[src/rtl/seq_booth_mult_pkg.sv]
// Shared definitions for the sequential Booth multiplier: FSM state type,
// default operand width and the derived counter width.
package Parameter_Definitions;

    localparam int NBITS_DEFAULT = 8;

    typedef enum logic [1:0] {
        IDLE = 2'd0,
        CALC = 2'd1,
        DONE = 2'd2
    } state_e;

    // The counter must hold NBITS, so it needs clog2(NBITS+1) bits.
    function automatic int cnt_width(input int nbits);
        return (nbits < 1) ? 1 : $clog2(nbits + 1);
    endfunction

endpackage

[src/rtl/seq_booth_mult_if.sv]
// Request/result bundle of the sequential Booth multiplier.
// The master issues operands with start; the slave returns product and status.
interface seq_booth_mult_if #(
    parameter int NBITS = Parameter_Definitions::NBITS_DEFAULT
);
    logic                   start;
    logic                   signed_mode;
    logic [NBITS-1:0]       multiplicand;
    logic [NBITS-1:0]       multiplier;
    logic [2*NBITS-1:0]     product;
    logic                   ready;
    logic                   busy;
    logic                   done;

    modport master (
        output start, signed_mode, multiplicand, multiplier,
        input  product, ready, busy, done
    );

    modport slave (
        input  start, signed_mode, multiplicand, multiplier,
        output product, ready, busy, done
    );
endinterface

[src/rtl/seq_booth_mult_booth_step.sv]
// One radix-2 Booth iteration: conditional add/subtract of A into the high
// half, then an arithmetic right shift of {acc, Q, Q[-1]}.
module booth_step #(
    parameter int W  = 10,  // accumulator / adder width
    parameter int QW = 9    // multiplier register width
) (
    input  logic [W-1:0]  acc,
    input  logic [W-1:0]  a_ext,
    input  logic [QW-1:0] q,
    input  logic          q_m1,
    output logic [W-1:0]  acc_next,
    output logic [QW-1:0] q_next,
    output logic          q_m1_next
);

    logic [W-1:0] sum;

    always_comb begin
        sum = acc;
        case ({q[0], q_m1})
            2'b10:   sum = acc - a_ext;
            2'b01:   sum = acc + a_ext;
            default: sum = acc;
        endcase
    end

    // Arithmetic shift: the sign of the sum is replicated, its LSB moves into Q.
    assign acc_next[W-1] = sum[W-1];
    generate
        for (genvar gi = 0; gi < W - 1; gi++) begin : g_acc_shift
            assign acc_next[gi] = sum[gi+1];
        end
    endgenerate

    assign q_next[QW-1] = sum[0];
    generate
        for (genvar gi = 0; gi < QW - 1; gi++) begin : g_q_shift
            assign q_next[gi] = q[gi+1];
        end
    endgenerate

    assign q_m1_next = q[0];

endmodule

[src/rtl/seq_booth_mult.sv]
// Sequential radix-2 Booth multiplier: one step per clock over NBITS+1
// extended operands, signed or unsigned, result held in a register.
module seq_booth_mult #(
    parameter int NBITS = Parameter_Definitions::NBITS_DEFAULT
) (
    input  logic             clk,
    input  logic             rst,
    seq_booth_mult_if.slave  bus
);
    import Parameter_Definitions::*;

    localparam int OW = NBITS + 1;        // extended operand width
    localparam int AW = NBITS + 2;        // adder width, keeps -A from wrapping
    localparam int CW = cnt_width(NBITS);
    localparam int PW = 2 * NBITS;

    localparam logic [1:0]    ST_IDLE  = 2'(IDLE);
    localparam logic [1:0]    ST_CALC  = 2'(CALC);
    localparam logic [1:0]    ST_DONE  = 2'(DONE);
    localparam logic [CW-1:0] CNT_LOAD = CW'(NBITS);

    logic [1:0]    state_reg, state_next;
    logic [OW-1:0] a_reg;
    logic [OW-1:0] q_reg;
    logic          q_m1_reg;
    logic [AW-1:0] acc_reg;
    logic [CW-1:0] cnt_reg;
    logic [PW-1:0] product_reg;

    logic [OW-1:0] a_in_ext;
    logic [OW-1:0] b_in_ext;
    logic [AW-1:0] a_adder;
    logic [AW-1:0] step_acc;
    logic [OW-1:0] step_q;
    logic          step_q_m1;
    logic          last_step;

    // Zero- or sign-extension decided by the mode presented with start.
    assign a_in_ext = bus.signed_mode ? {bus.multiplicand[NBITS-1], bus.multiplicand}
                                      : {1'b0, bus.multiplicand};
    assign b_in_ext = bus.signed_mode ? {bus.multiplier[NBITS-1], bus.multiplier}
                                      : {1'b0, bus.multiplier};

    assign a_adder   = {a_reg[OW-1], a_reg};
    assign last_step = (cnt_reg == '0);

    booth_step #(
        .W  (AW),
        .QW (OW)
    ) u_booth_step (
        .acc       (acc_reg),
        .a_ext     (a_adder),
        .q         (q_reg),
        .q_m1      (q_m1_reg),
        .acc_next  (step_acc),
        .q_next    (step_q),
        .q_m1_next (step_q_m1)
    );

    always_comb begin
        state_next = state_reg;
        case (state_reg)
            ST_IDLE: if (bus.start) state_next = ST_CALC;
            ST_CALC: if (last_step) state_next = ST_DONE;
            ST_DONE: state_next = ST_IDLE;
            default: state_next = ST_IDLE;
        endcase
    end

    always_ff @(posedge clk or negedge rst) begin
        if (!rst) begin
            state_reg   <= ST_IDLE;
            a_reg       <= '0;
            q_reg       <= '0;
            q_m1_reg    <= 1'b0;
            acc_reg     <= '0;
            cnt_reg     <= '0;
            product_reg <= '0;
        end else begin
            state_reg <= state_next;
            case (state_reg)
                ST_IDLE: begin
                    if (bus.start) begin
                        a_reg    <= a_in_ext;
                        q_reg    <= b_in_ext;
                        q_m1_reg <= 1'b0;
                        acc_reg  <= '0;
                        cnt_reg  <= CNT_LOAD;
                    end
                end
                ST_CALC: begin
                    acc_reg  <= step_acc;
                    q_reg    <= step_q;
                    q_m1_reg <= step_q_m1;
                    // The low 2*NBITS bits of {acc, Q} after the final shift.
                    if (last_step) begin
                        product_reg <= {step_acc[NBITS-2:0], step_q};
                    end else begin
                        cnt_reg <= cnt_reg - 1'b1;
                    end
                end
                default: ;
            endcase
        end
    end

    assign bus.product = product_reg;
    assign bus.ready   = (state_reg == ST_IDLE);
    assign bus.busy    = (state_reg == ST_CALC);
    assign bus.done    = (state_reg == ST_DONE);

endmodule

[src/flat_wrapper.sv]
// flat-port wrapper written by rule: the top's interface ports become plain ports
module seq_booth_mult_flat import Parameter_Definitions::*;
#(
    parameter int NBITS = Parameter_Definitions::NBITS_DEFAULT
)
  (clk, rst, bus_start, bus_signed_mode, bus_multiplicand, bus_multiplier, bus_product, bus_ready, bus_busy, bus_done);
  seq_booth_mult_if #(.NBITS(NBITS)) bus_i ();
  input  logic clk;
  input  logic rst;
  input wire logic [$bits(bus_i.start)-1:0] bus_start;
  input wire logic [$bits(bus_i.signed_mode)-1:0] bus_signed_mode;
  input wire logic [$bits(bus_i.multiplicand)-1:0] bus_multiplicand;
  input wire logic [$bits(bus_i.multiplier)-1:0] bus_multiplier;
  output wire logic [$bits(bus_i.product)-1:0] bus_product;
  output wire logic [$bits(bus_i.ready)-1:0] bus_ready;
  output wire logic [$bits(bus_i.busy)-1:0] bus_busy;
  output wire logic [$bits(bus_i.done)-1:0] bus_done;
  assign bus_i.start = bus_start;
  assign bus_i.signed_mode = bus_signed_mode;
  assign bus_i.multiplicand = bus_multiplicand;
  assign bus_i.multiplier = bus_multiplier;
  assign bus_product = bus_i.product;
  assign bus_ready = bus_i.ready;
  assign bus_busy = bus_i.busy;
  assign bus_done = bus_i.done;
  seq_booth_mult #(.NBITS(NBITS)) u_core (.clk(clk), .rst(rst), .bus(bus_i));
endmodule
[config.mk]
export PLATFORM = ihp-sg13g2
export DESIGN_NAME = seq_booth_mult_flat
export DESIGN_NICKNAME = d
export VERILOG_FILES = /design/src/rtl/seq_booth_mult_pkg.sv /design/src/rtl/seq_booth_mult_if.sv /design/src/rtl/seq_booth_mult_booth_step.sv /design/src/rtl/seq_booth_mult.sv /design/src/flat_wrapper.sv
export SDC_FILE = /design/constraint.sdc
export NUM_CORES = 1
export LEC_CHECK = 0
export BUFFER_PORTS_ARGS = -buffer_cell sg13g2_buf_2
export CORE_MARGIN = 24
export CORE_UTILIZATION = 63
export DETAILED_ROUTE_END_ITERATION = 10
export HOLD_SLACK_MARGIN = 0.1
export PLACE_DENSITY = 0.89
export SLEW_MARGIN = 20
export SYNTH_ARGS = -nofsm -noshare
export SYNTH_HDL_FRONTEND = slang
export SYNTH_SLANG_ARGS = --single-unit
export TNS_END_PERCENT = 30
[constraint.sdc]
create_clock -name clk -period 3.4 [get_ports clk]
set_input_delay 0 -clock clk [delete_from_list [all_inputs] [get_ports clk]]
set_output_delay 0 -clock clk [all_outputs]
set_load 0.05 [all_outputs]
# After elaboration in Yosys (flattened, before gate mapping)
# Cells that the tools add are included.
classes:
  add_sub_neg: 3
  reduce_logical: 8
  muxes: 15
  n_eq_ne: 7
op_table:
  columns: ["operator", "count"]
  rows:
  - ["$pmux 10 s2", 2]
  - ["$mux 9", 3]
  - ["$pmux 9 s2", 1]
  - ["$add 10x10->10", 1]
  - ["$mux 10", 1]
  - ["$sub 10x10->10", 1]
  - ["$mux 4", 2]
  - ["$pmux 4 s2", 1]
  - ["$reduce_and 2->1", 4]
  - ["$eq 2x1->1 const B", 2]
  - ["$eq 2x2->1 const B", 2]
  - ["$logic_not 4->1", 1]
  - ["$mux 2", 2]
  - ["$ne 2x2->1 const B", 2]
  - ["$pmux 2 s2", 1]
  - ["$sub 4x1->4 const B", 1]
  - ["$reduce_and 3->1", 1]
  - ["$logic_not 2->1", 1]
  - ["$ne 2x1->1 const B", 1]
  - ["$pmux 1 s2", 1]
  - ["$reduce_bool 2->1", 1]
  - ["$mux 1", 1]
totals:
  regBits: 51
  output_inout_bits: 19
  wordCells: 40
  in_bits: 20

# Depth between registers and ports, before layout
# Gate-level depths: netlist of run 1.
depth:
  ltp_word: 3
  depth_mapped: 14
  ltp_nobuf: 12

# Hierarchy
# Synthesis of run 1 repeated with hierarchy kept, for this count alone.
unflattened:
  hier_cells: 312
  area_unflattened_um2: 5448.0
modules_own_cells:
  columns: ["mod", "area_each_um2", "seq_area_each_um2", "cells_per_inst", "instances"]
  rows:
  - ["seq_booth_mult", 3875.1, 2498.4, 159, 1]
  - ["booth_step", 1572.9, 0.0, 153, 1]

# Worst setup path after synthesis of run 1
# No wires, ideal clock.
synth_timing:
  path_kind: "reg2reg"
  startpoint: "register u_core.q_reg[0]"
  endpoint: "register u_core.acc_reg[7]"
  t_required_ns: 3.276
  setup_time_ns: 0.124
  path_stages_with_launch: 14
  path_buffers: 1
  synth_period_minus_slack_ns: 2.066
  arrival_ns: 1.942
  setup_slack_ns: 1.334
  cell_sequence: "dfrbpq_1 -> nand2b_1 -> buf_2 -> a221oi_1 -> or3_1 -> a21o_2 -> a21oi_1 -> a221oi_1 -> nand3_1 -> a21oi_2 -> nor3_1 -> nand3b_1 -> and4_1 -> or4_1"
synth_via:
  elab_chain_cells: 3
  elab_cells_between_ends: 4
  cone_classes: "eq/ne: 2; mux: 2"
synth_rtl:
  columns: ["item", "line_no", "rtl"]
  rows:
  - ["from (decl)", "seq_booth_mult.sv:24", "logic [OW-1:0] q_reg;"]
  - ["from (signal assigned)", "seq_booth_mult.sv:85", "q_reg <= b_in_ext;"]
  - ["from (signal assigned)", "seq_booth_mult.sv:93", "q_reg <= step_q;"]
  - ["$eq 2x1->1 or $eq 2x2->1 (tied branches)", "seq_booth_mult_booth_step.sv:20", "case ({q[0], q_m1})"]
  - ["$pmux 10 s2 (*)", "seq_booth_mult_booth_step.sv:20", null]
  - ["$pmux 10 s2 (*)", "seq_booth_mult.sv:81", "case (state_reg)"]
  - ["to (signal assigned)", "seq_booth_mult.sv:92", "acc_reg <= step_acc;"]
  - ["to (decl)", "seq_booth_mult.sv:26", "logic [AW-1:0] acc_reg;"]
# Every way passes the cells marked *; elsewhere a longest branch is shown, timed or not.
# A chain may end at the register's enable or synchronous reset.

# Final worst setup path of run 1
# Same ends and word-level chain as after synthesis.

==> results of run 1 <==
## final timing paths
| check | startpoint | endpoint |
|---|---|---|
| hold reg to reg | u_core.bus.product[9]$_DFFE_PN0P_ | u_core.bus.product[9]$_DFFE_PN0P_ |
| setup / recovery | u_core.q_reg[0]$_DFFE_PN0P_ | u_core.acc_reg[7]$_DFFE_PN0P_ |
| min in group asynchronous | rst | u_core.q_reg[4]$_DFFE_PN0P_ |
| setup reg to reg | u_core.q_reg[0]$_DFFE_PN0P_ | u_core.acc_reg[7]$_DFFE_PN0P_ |
| hold / removal | u_core.bus.product[9]$_DFFE_PN0P_ | u_core.bus.product[9]$_DFFE_PN0P_ |
| max in group asynchronous | rst | u_core.a_reg[3]$_DFFE_PN0P_ |
## cells by family after synthesis
kind of cell | count (synthesis) | share of synthesized area
compound gates | 88 | 0.1603
xor+xnor | 17 | 0.04621
buf+inv | 34 | 0.04180
flops | 50 | 0.4587
mux | 14 | 0.04757
simple gates | 147 | 0.2453
## layout by cell type, fill, tap and decap left out
cell type / instances
nand3_1: 22
a21oi_2: 1
mux2_1: 14
nor2b_1: 4
and3_1: 5
buf_1: 25
o21ai_1: 44
nor2_2: 1
nor2b_2: 1
dlygate4sd3_1: 20
or4_1: 1
a21o_2: 1
inv_1: 23
xnor2_1: 14
nor4_2: 1
or2_1: 1
nand2b_1: 9
a22oi_1: 6
xor2_1: 3
nor3_1: 10
nor4_1: 2
nand2_1: 34
a21oi_1: 28
buf_4: 9
a21o_1: 4
nand3b_1: 1
a221oi_1: 4
nor2_1: 29
and2_1: 14
nor3_2: 1
buf_2: 38
or3_1: 4
dfrbpq_1: 50
and4_1: 2
nand4_1: 5
## cell type report
class / count / area, µm²
fillers: 337 / 1745
flip-flops and latches: 50 / 2449
multi-input cells: 266 / 2667
clock buffers: 9 / 130.6
repair buffers: 83 / 852.8
clock inverters: 6 / 32.66
inverters: 17 / 92.53
## routing by layer
layer | GRT usage | part of all wire
Metal4 | 0.005186 | 0.063
Metal2 | 0.2091 | 0.55
Metal3 | 0.1061 | 0.39
Metal5 | 0 | 0.0028
## where the power goes
group          switching [mW]  internal [mW]
sequential              0.146           1.16
clock                   0.138          0.103
combinational           0.888          0.538
## worst reg2reg max path: stages (launching register included)
cell and delay (ns):
dfrbpq_1 0.22, nand2b_1 0.10, buf_1 0.19, a21oi_1 0.13
nor3_1 0.37, nor2_1 0.12, a21oi_1 0.13, a221oi_1 0.19
nand4_1 0.12, nand3_1 0.21, nor4_1 0.24, nor3_2 0.09
and4_1 0.10, or4_1 0.19
## per-stage QoR
stage	setup slack (ns)	util	hold WS (ns)
after floorplan	1.334	-	0.09557
after global placement	1.129	0.7196	0.1596
after detailed placement	0.9802	0.7196	0.1656
after CTS	0.9608	0.7810	0.2851
after global routing	0.6838	0.7810	0.2884
final	0.8827	0.7810	0.2844
## repair_timing
| action | in CTS | in global routing |
|---|---|---|
| endpoints found under the hold margin | 23 | 0 |
| gates resized for setup | 0 | 0 |
| hold buffers | 20 | 0 |
==> results.toml, run 1 <==
[status]
status = "finished clean"

[global_route]
track_usage = 0.07684
antenna_found_initial = 0
grt_max_degree = 9
grt_pass1_wl_um = 17480
grt_overflow = 0
grt_pass1_vias = 2792

[floorplan]
dieArea_um2 = 19620
dieWidth_um = 140.1
core-area_um2 = 7971
die_h_um = 140.1
start_util = 0.6699
io_pins = 39
rows = 23
well_tap_count = 0

[route]
drtIter0Drc = 280
wl_metal4_um = 681
ant_nets = 0
wl_um = 10880
metal3_length_um = 4201
via_count = 2871
routedWlPerCell_um = 25.25
drc = 0
via_per_inst = 6.661
dr.pass1.iters = 4
wl_metal2_um = 5968

[setup_path]
crit_buf_inv = 1
cp.arrival_ns = 2.64
slowest_stage = "nor3_1"
cp.required_ns = 3.52
end_kind = "flop"
crit_family = "simple AND/OR/NAND/NOR gates"
cp_slowest_stage_delay_ns = 0.37
rr_worst_depth = 13
cp-start-kind = "flop"
path_depth = 13
worstPathMaxFanout = 8
cp_common_cell = "a21oi_1"
crit_chain = "nand2b_1 > buf_1 > a21oi_1 > nor3_1 > nor2_1 > a21oi_1 > a221oi_1 > nand4_1 > nand3_1 > nor4_1 > nor3_2 > and4_1 > or4_1"
rrSetupSlack_ns = 0.88
worstSetupPathType = "reg2reg"

[cells_and_area]
final_cells = 431
finalInstanceArea_um2 = 6225
diodes = 0
final_layout_size_suffix_gt1_frac = 0.1230
area_growth_pct = 16.58
final_nets = 447
largest_register_ff_count = 16

[cts]
cts_made_buffers = 9
cts_root_buffer = "buf_4"
clock_latency_ns = 0.24
cts_sinks = 50
cts.clk_slew.worst_paths_ns = 0.05
cts_max_path_buffers = 2
cts_setup_buffers = 0
htreeDepth = 3
cts_tree = "built"

[synth]
synthFlopType = "dfrbpq_1"
syn_avg_cell_area_um2 = 15.26
syn_nets = 370
ys_top_cells_by_area = "dfrbpq_1 (46%), o21ai_1 (7.5%), a21oi_1 (4.8%)"
syn_area_um2 = 5340
synth_top_area_frac = 0.4587
yosysWarnings = 1
ys_top_cells_by_count = "dfrbpq_1 (50), o21ai_1 (44), nand2_1 (34), nor2_1 (29), a21oi_1 (28)"
synth_area_leader_cell = "dfrbpq_1"
ys_seq_area_frac = 0.4587
syn_inst = 350
synth.most_common_cell = "dfrbpq_1"
ys_seq_elements = 50
yosysUniqueCellTypes = 33

[power_and_ir_drop]
vdd_drop_max_uv = 8047
p_leak_nw = 149.1
p_total_mw = 2.975
p_per_area_nw_per_um2 = 477.9

[placed_design]
postPlaceCellArea_um2 = 5735
dpl.cell_count = 396
dp_hpwl_um = 7796
finalWeightedCongestion = 0.4971
portBuffers = 38

[sta]
fin_skew_ns = 0.009247
finalCritPeriodShare = 0.7404
fmax_mhz = 397.3
slew_viol_final = 0
tightestPinTransition_ns = 0.4199
drv_fanout = 0
finalHoldViolCount = 0
maxSlewHeadroom = 0.8325
min_period_ns = 2.517
rsz0062_at_grt = "false"
final-setup-viol-count = 0
tns_ns = 0

[min_path]
whs_path_depth = 2
min_path_type = "reg2reg"

[job]
maxCapViolCount = 0
(Power assumes the default switching activity.)
==> inputs of run 2 (changes only) <==
Settings changed: CORE_UTILIZATION 63 to 53, PLACE_DENSITY 0.89 to 0.8.
Clock period 3.4 ns to 2.2 ns, I/O delays scaled along.
==> results.toml, run 2 (synthesis results as in run 1) <==
[setup_path]
crit_chain = "nor2b_2 > buf_8 > nor2_2 > xnor2_1 > buf_4 > nor2_2 > a21oi_2 > a221oi_1 > buf_2 > nand3_1 > a21oi_2 > nor3_1 > nand3b_1 > and4_1 > or4_1"
crit_end = "u_core.acc_reg[7]$_DFFE_PN0P_"
cp.arrival_ns = 2.24
worstPathMaxFanout = 6
r2r_start = "u_core.q_m1_reg$_DFFE_PN0P_"
worstSetupStartpoint = "u_core.q_m1_reg$_DFFE_PN0P_"
r2r_end = "u_core.acc_reg[7]$_DFFE_PN0P_"
rr_worst_depth = 15
end_kind = "flop"
cp_slowest_stage_delay_ns = 0.21
rrSetupSlack_ns = 0.08
slowest_stage = "dfrbpq_2"
worstSetupPathType = "reg2reg"
cp-start-kind = "flop"
cp.required_ns = 2.32

[floorplan]
dieArea_um2 = 22020
io_pins = 39
well_tap_count = 0
start_util = 0.5633
rows = 25
core-area_um2 = 9480
die_h_um = 148.4
dieWidth_um = 148.4

[cts]
htreeDepth = 3
clock_latency_ns = 0.23
cts_root_buffer = "buf_4"
cts_tree = "built"
cts_made_buffers = 9
cts_sinks = 50
cts.clk_slew.worst_paths_ns = 0.06
cts_max_path_buffers = 2

[cells_and_area]
final_cell_mix = "dfrbpq_1 (45), o21ai_1 (44), buf_1 (44), buf_2 (42), nand2_1 (34)"
area_growth_pct = 22.09
final_common_cell = "dfrbpq_1"
seqCellArea_um2 = 2459
fillers = 431
finalInstanceArea_um2 = 6519
final_layout_size_suffix_gt1_frac = 0.1689
final_nets = 472
diodes = 0
final_cells = 456
multi_input_area_um2 = 2740
largest_register_ff_count = 16
final_util = 0.6877

[sta]
maxSlewHeadroom = 0.8890
finalCritPeriodShare = 0.9633
slew_viol_final = 0
min_period_ns = 2.119
fin_hold_ws_ns = 0.2873
fin_skew_ns = 0.009846
drv_fanout = 0
finalHoldViolCount = 0
final-setup-viol-count = 0
rsz0062_at_grt = "true"
fmax_mhz = 471.8
tightestPinTransition_ns = 0.2784

[route]
routedWlPerCell_um = 22.76
metal3_length_um = 4154
via_count = 2800
wl_metal4_um = 438
via_per_inst = 6.140
dr.pass1.iters = 4
ant_nets = 0
drc = 0
drtIter0Drc = 184
wl_metal2_um = 5783
wl_um = 10380

[job]
maxCapViolCount = 0

[min_path]
whs_path_depth = 2
min_path_type = "reg2reg"

[global_route]
grt_overflow = 0
track_usage = 0.06503
grt_pass1_vias = 2761
grt_max_degree = 9
grt_pass1_wl_um = 16440
antenna_found_initial = 0

[placed_design]
postPlaceCellArea_um2 = 5841
dpl.cell_count = 408
portBuffers = 38
dp_hpwl_um = 7700
finalWeightedCongestion = 0.5015

[power_and_ir_drop]
p_total_mw = 4.805
vdd_drop_max_uv = 8704
p_per_area_nw_per_um2 = 737.0
p_leak_nw = 231.7

[status]
status = "finished clean"
==> run 2: worst min-delay path by stage <==
stage / startpoint / endpoint / slack [ns]
after global placement: bus_multiplicand[2] / u_core.a_reg[2]$_DFFE_PN0P_ / 0.16
after floorplan: rst / u_core.a_reg[0]$_DFFE_PN0P_ / 0.1
after detailed placement: bus_multiplicand[2] / u_core.a_reg[2]$_DFFE_PN0P_ / 0.17
after global routing: bus_multiplicand[5] / u_core.a_reg[5]$_DFFE_PN0P_ / 0.28
after CTS: u_core.bus.product[11]$_DFFE_PN0P_ / u_core.bus.product[11]$_DFFE_PN0P_ / 0.29
final: u_core.bus.product[9]$_DFFE_PN0P_ / u_core.bus.product[9]$_DFFE_PN0P_ / 0.29
==> run 2: cell type report <==
cell class              instances  share of cell area
clock buffers                   9             0.02004
clock inverters                 6            0.005010
inverters                      17             0.01419
multi-input cells             266              0.4203
flip-flops and latches         50              0.3771
repair buffers                108              0.1634
==> run 2: repair_timing <==
| item | 4_1_cts | 5_1_grt |
|---|---|---|
| setup buffers | 0 | 13 |
| endpoints found under the setup margin | 0 | 5 |
| gates resized for setup | 0 | 20 |
| hold buffers | 20 | 0 |
| hold endpoints to repair | 22 | 0 |
==> run 2: metrics by stage <==
stage	setup TNS, ns	setup WS [ns]
after CTS	0	0.01760
after global routing	-0.05463	-0.04727
after global placement	0	0.1044
after floorplan	0	0.1343
after detailed placement	0	0.02895
final	0	0.08066
==> run 2: critical path: cells and delay by family (launching register included) <==
kind            cells  cell delay [ns]
compound gates      3             0.37
buf+inv             3             0.37
xor+xnor            1             0.14
simple gates        8             0.93
flops               1             0.21
==> run 2: report_power, final <==
group	total (mW)	switching, mW	internal, mW
clock network	0.370	0.210	0.159
registers	2.03	0.229	1.80
logic	2.40	1.41	0.988
total	4.80	1.85	2.95
==> run 2: metal layers <==
layer | GRT usage | vias to the layer above | part of all wire
Metal3 | 0.09361 | 73 | 0.40
Metal4 | 0.004408 | 0 | 0.042
Metal1 | - | 1462 | -
Metal5 | 0 | - | 0
Metal2 | 0.1719 | 1265 | 0.56
==> inputs of run 3 (changes only) <==
Settings changed: CORE_UTILIZATION 53 to 29, PLACE_DENSITY 0.8 to unset, PLACE_DENSITY_LB_ADDON set to 0.05.
==> results.toml, run 3 (synthesis results as in run 1) <==
[power_and_ir_drop]
internal_power_mw = 2.988
p_sw_mw = 1.912
swShare = 0.3901
p_total_mw = 4.901
p_per_area_nw_per_um2 = 741.3
p_leak_nw = 728.9
vdd_drop_max_uv = 10890
clkPwrFrac = 0.078
comb_power_share = 0.507
pwr-share-seq = 0.415

[setup_path]
slowest_stage = "dfrbpq_2"
crit_buf_inv = 2
cp_slowest_stage_delay_ns = 0.21
crit_family = "simple AND/OR/NAND/NOR gates"
crit_chain = "nor2b_2 > nor3_1 > or3_1 > a21o_2 > a21oi_2 > a221oi_1 > buf_2 > nand4_1 > nand3_1 > buf_1 > nor4_2 > nor3_2 > and4_1 > or4_1"
worstSetupPathType = "reg2reg"
cp-start-kind = "flop"
cp.arrival_ns = 2.22
cp.required_ns = 2.31
worstPathMaxFanout = 7
end_kind = "flop"

[route]
routedWlPerCell_um = 25.79
wl_metal2_um = 6620
top_layer_used = "Metal4"
wl_um = 12050
metal3_length_um = 5325
dr.pass1.iters = 4
drtIter0Drc = 118
via_count = 2782
ant_nets = 0
via_per_inst = 5.957
drc = 0
wl_metal4_um = 100

[cells_and_area]
finalInstanceArea_um2 = 6612
area_growth_pct = 23.82
largest_register_ff_count = 16
fillers = 1206
final_cell_mix = "buf_1 (53), buf_2 (45), o21ai_1 (44), dfrbpq_1 (44), nand2_1 (34)"
seqCellArea_um2 = 2460
diodes = 0
multi_input_area_um2 = 2763
final_cells = 467
final_nets = 483
final_layout_size_suffix_gt1_frac = 0.1820
final_common_cell = "buf_1"

[global_route]
grt_pass1_wl_um = 18480
grt_overflow = 0
track_usage = 0.04798
grt_max_degree = 9
grt_pass1_vias = 2824
antenna_found_initial = 0

[cts]
cts_root_buffer = "buf_4"
cts_tree = "built"
cts_max_path_buffers = 2
cts_made_buffers = 9
cts.clk_slew.worst_paths_ns = 0.05
clock_latency_ns = 0.23
cts_sinks = 50
htreeDepth = 3

[floorplan]
rows = 35
io_pins = 39
dieWidth_um = 183.7
well_tap_count = 0
start_util = 0.2982
core-area_um2 = 17910
die_h_um = 183.7
dieArea_um2 = 33740

[status]
status = "finished clean"

[sta]
fin_skew_ns = 0.008987
tightestPinTransition_ns = 0.2862
final-setup-viol-count = 0
finalHoldViolCount = 0
final.setup.worst_slack_ns = 0.09153
maxSlewHeadroom = 0.8859
min_period_ns = 2.108
fmax_mhz = 474.3
slew_viol_final = 0
finalCritPeriodShare = 0.9584
drv_fanout = 0

[placed_design]
dp_hpwl_um = 8938
dpl.cell_count = 412
postPlaceCellArea_um2 = 5855
portBuffers = 38
place_ws_ns = -0.01162
finalWeightedCongestion = 0.4765

[job]
maxCapViolCount = 0

[min_path]
min_path_type = "in2reg"
==> run 3: power by group through the flow <==
| stage | logic, mW | registers, mW | clock network [mW] |
|---|---|---|---|
| 6_report | 2.48 | 2.04 | 0.381 |
| 5_1_grt | 2.75 | 2.08 | 0.435 |
| 4_1_cts | 2.30 | 2.03 | 0.401 |
| 3_3_place_gp | 2.26 | 2.05 | 0 |
| 3_5_place_dp | 2.25 | 2.05 | 0 |
| 2_1_floorplan | 1.48 | 2.17 | 0 |
==> run 3: area by class of cell <==
class	count	share of cell area
multi-input combinational	266	0.4179
sequential	50	0.3721
timing repair buffer	119	0.1712
clock buffer	9	0.01976
inverter	17	0.01400
clock inverter	6	0.004940
==> run 3: layer usage <==
layer / vias up / track usage
Metal1: 1485 / -
Metal2: 1262 / 0.1156
Metal3: 35 / 0.08007
Metal4: 0 / 0
Metal5: - / 0
==> run 3: repair_timing <==
item	4_1_cts	5_1_grt
endpoints found under the setup margin	1	8
setup buffers	1	20
pin swaps	1	20
gates resized for setup	1	27
hold buffers	19	0
hold endpoints to repair	23	0
==> run 3: worst paths after layout <==
kind	startpoint	endpoint	slack, ns	depth (start not counted)
worst max-delay path	u_core.q_m1_reg$_DFFE_PN0P_	u_core.acc_reg[7]$_DFFE_PN0P_	0.09	14
worst min-delay path	bus_start	u_core.cnt_reg[3]$_DFFE_PN0P_	0.14	4
worst max register to register	u_core.q_m1_reg$_DFFE_PN0P_	u_core.acc_reg[7]$_DFFE_PN0P_	0.09	14
worst min register to register	u_core.bus.product[10]$_DFFE_PN0P_	u_core.bus.product[10]$_DFFE_PN0P_	0.29	2
max in group asynchronous	rst	u_core.bus.product[10]$_DFFE_PN0P_	1.24	4
min in group asynchronous	rst	u_core.state_reg[0]$_DFFE_PN0P_	0.39	2
==> run 3: tightest hold or removal path: stages <==
cell and delay (ns):
buf_2 0.06, and2_1 0.15, nor2_1 0.08, a21oi_1 0.04
==> run 3: through the flow <==
stage	util	setup TNS, ns	hold WS (ns)
6_report	0.3692	0	0.1365
5_1_grt	0.3692	-0.09987	0.1405
4_1_cts	0.3540	0	0.1356
3_5_place_dp	0.3270	-0.01162	0.1635
3_3_place_gp	0.3270	-0.003556	0.1624
2_1_floorplan	-	0	0.09557
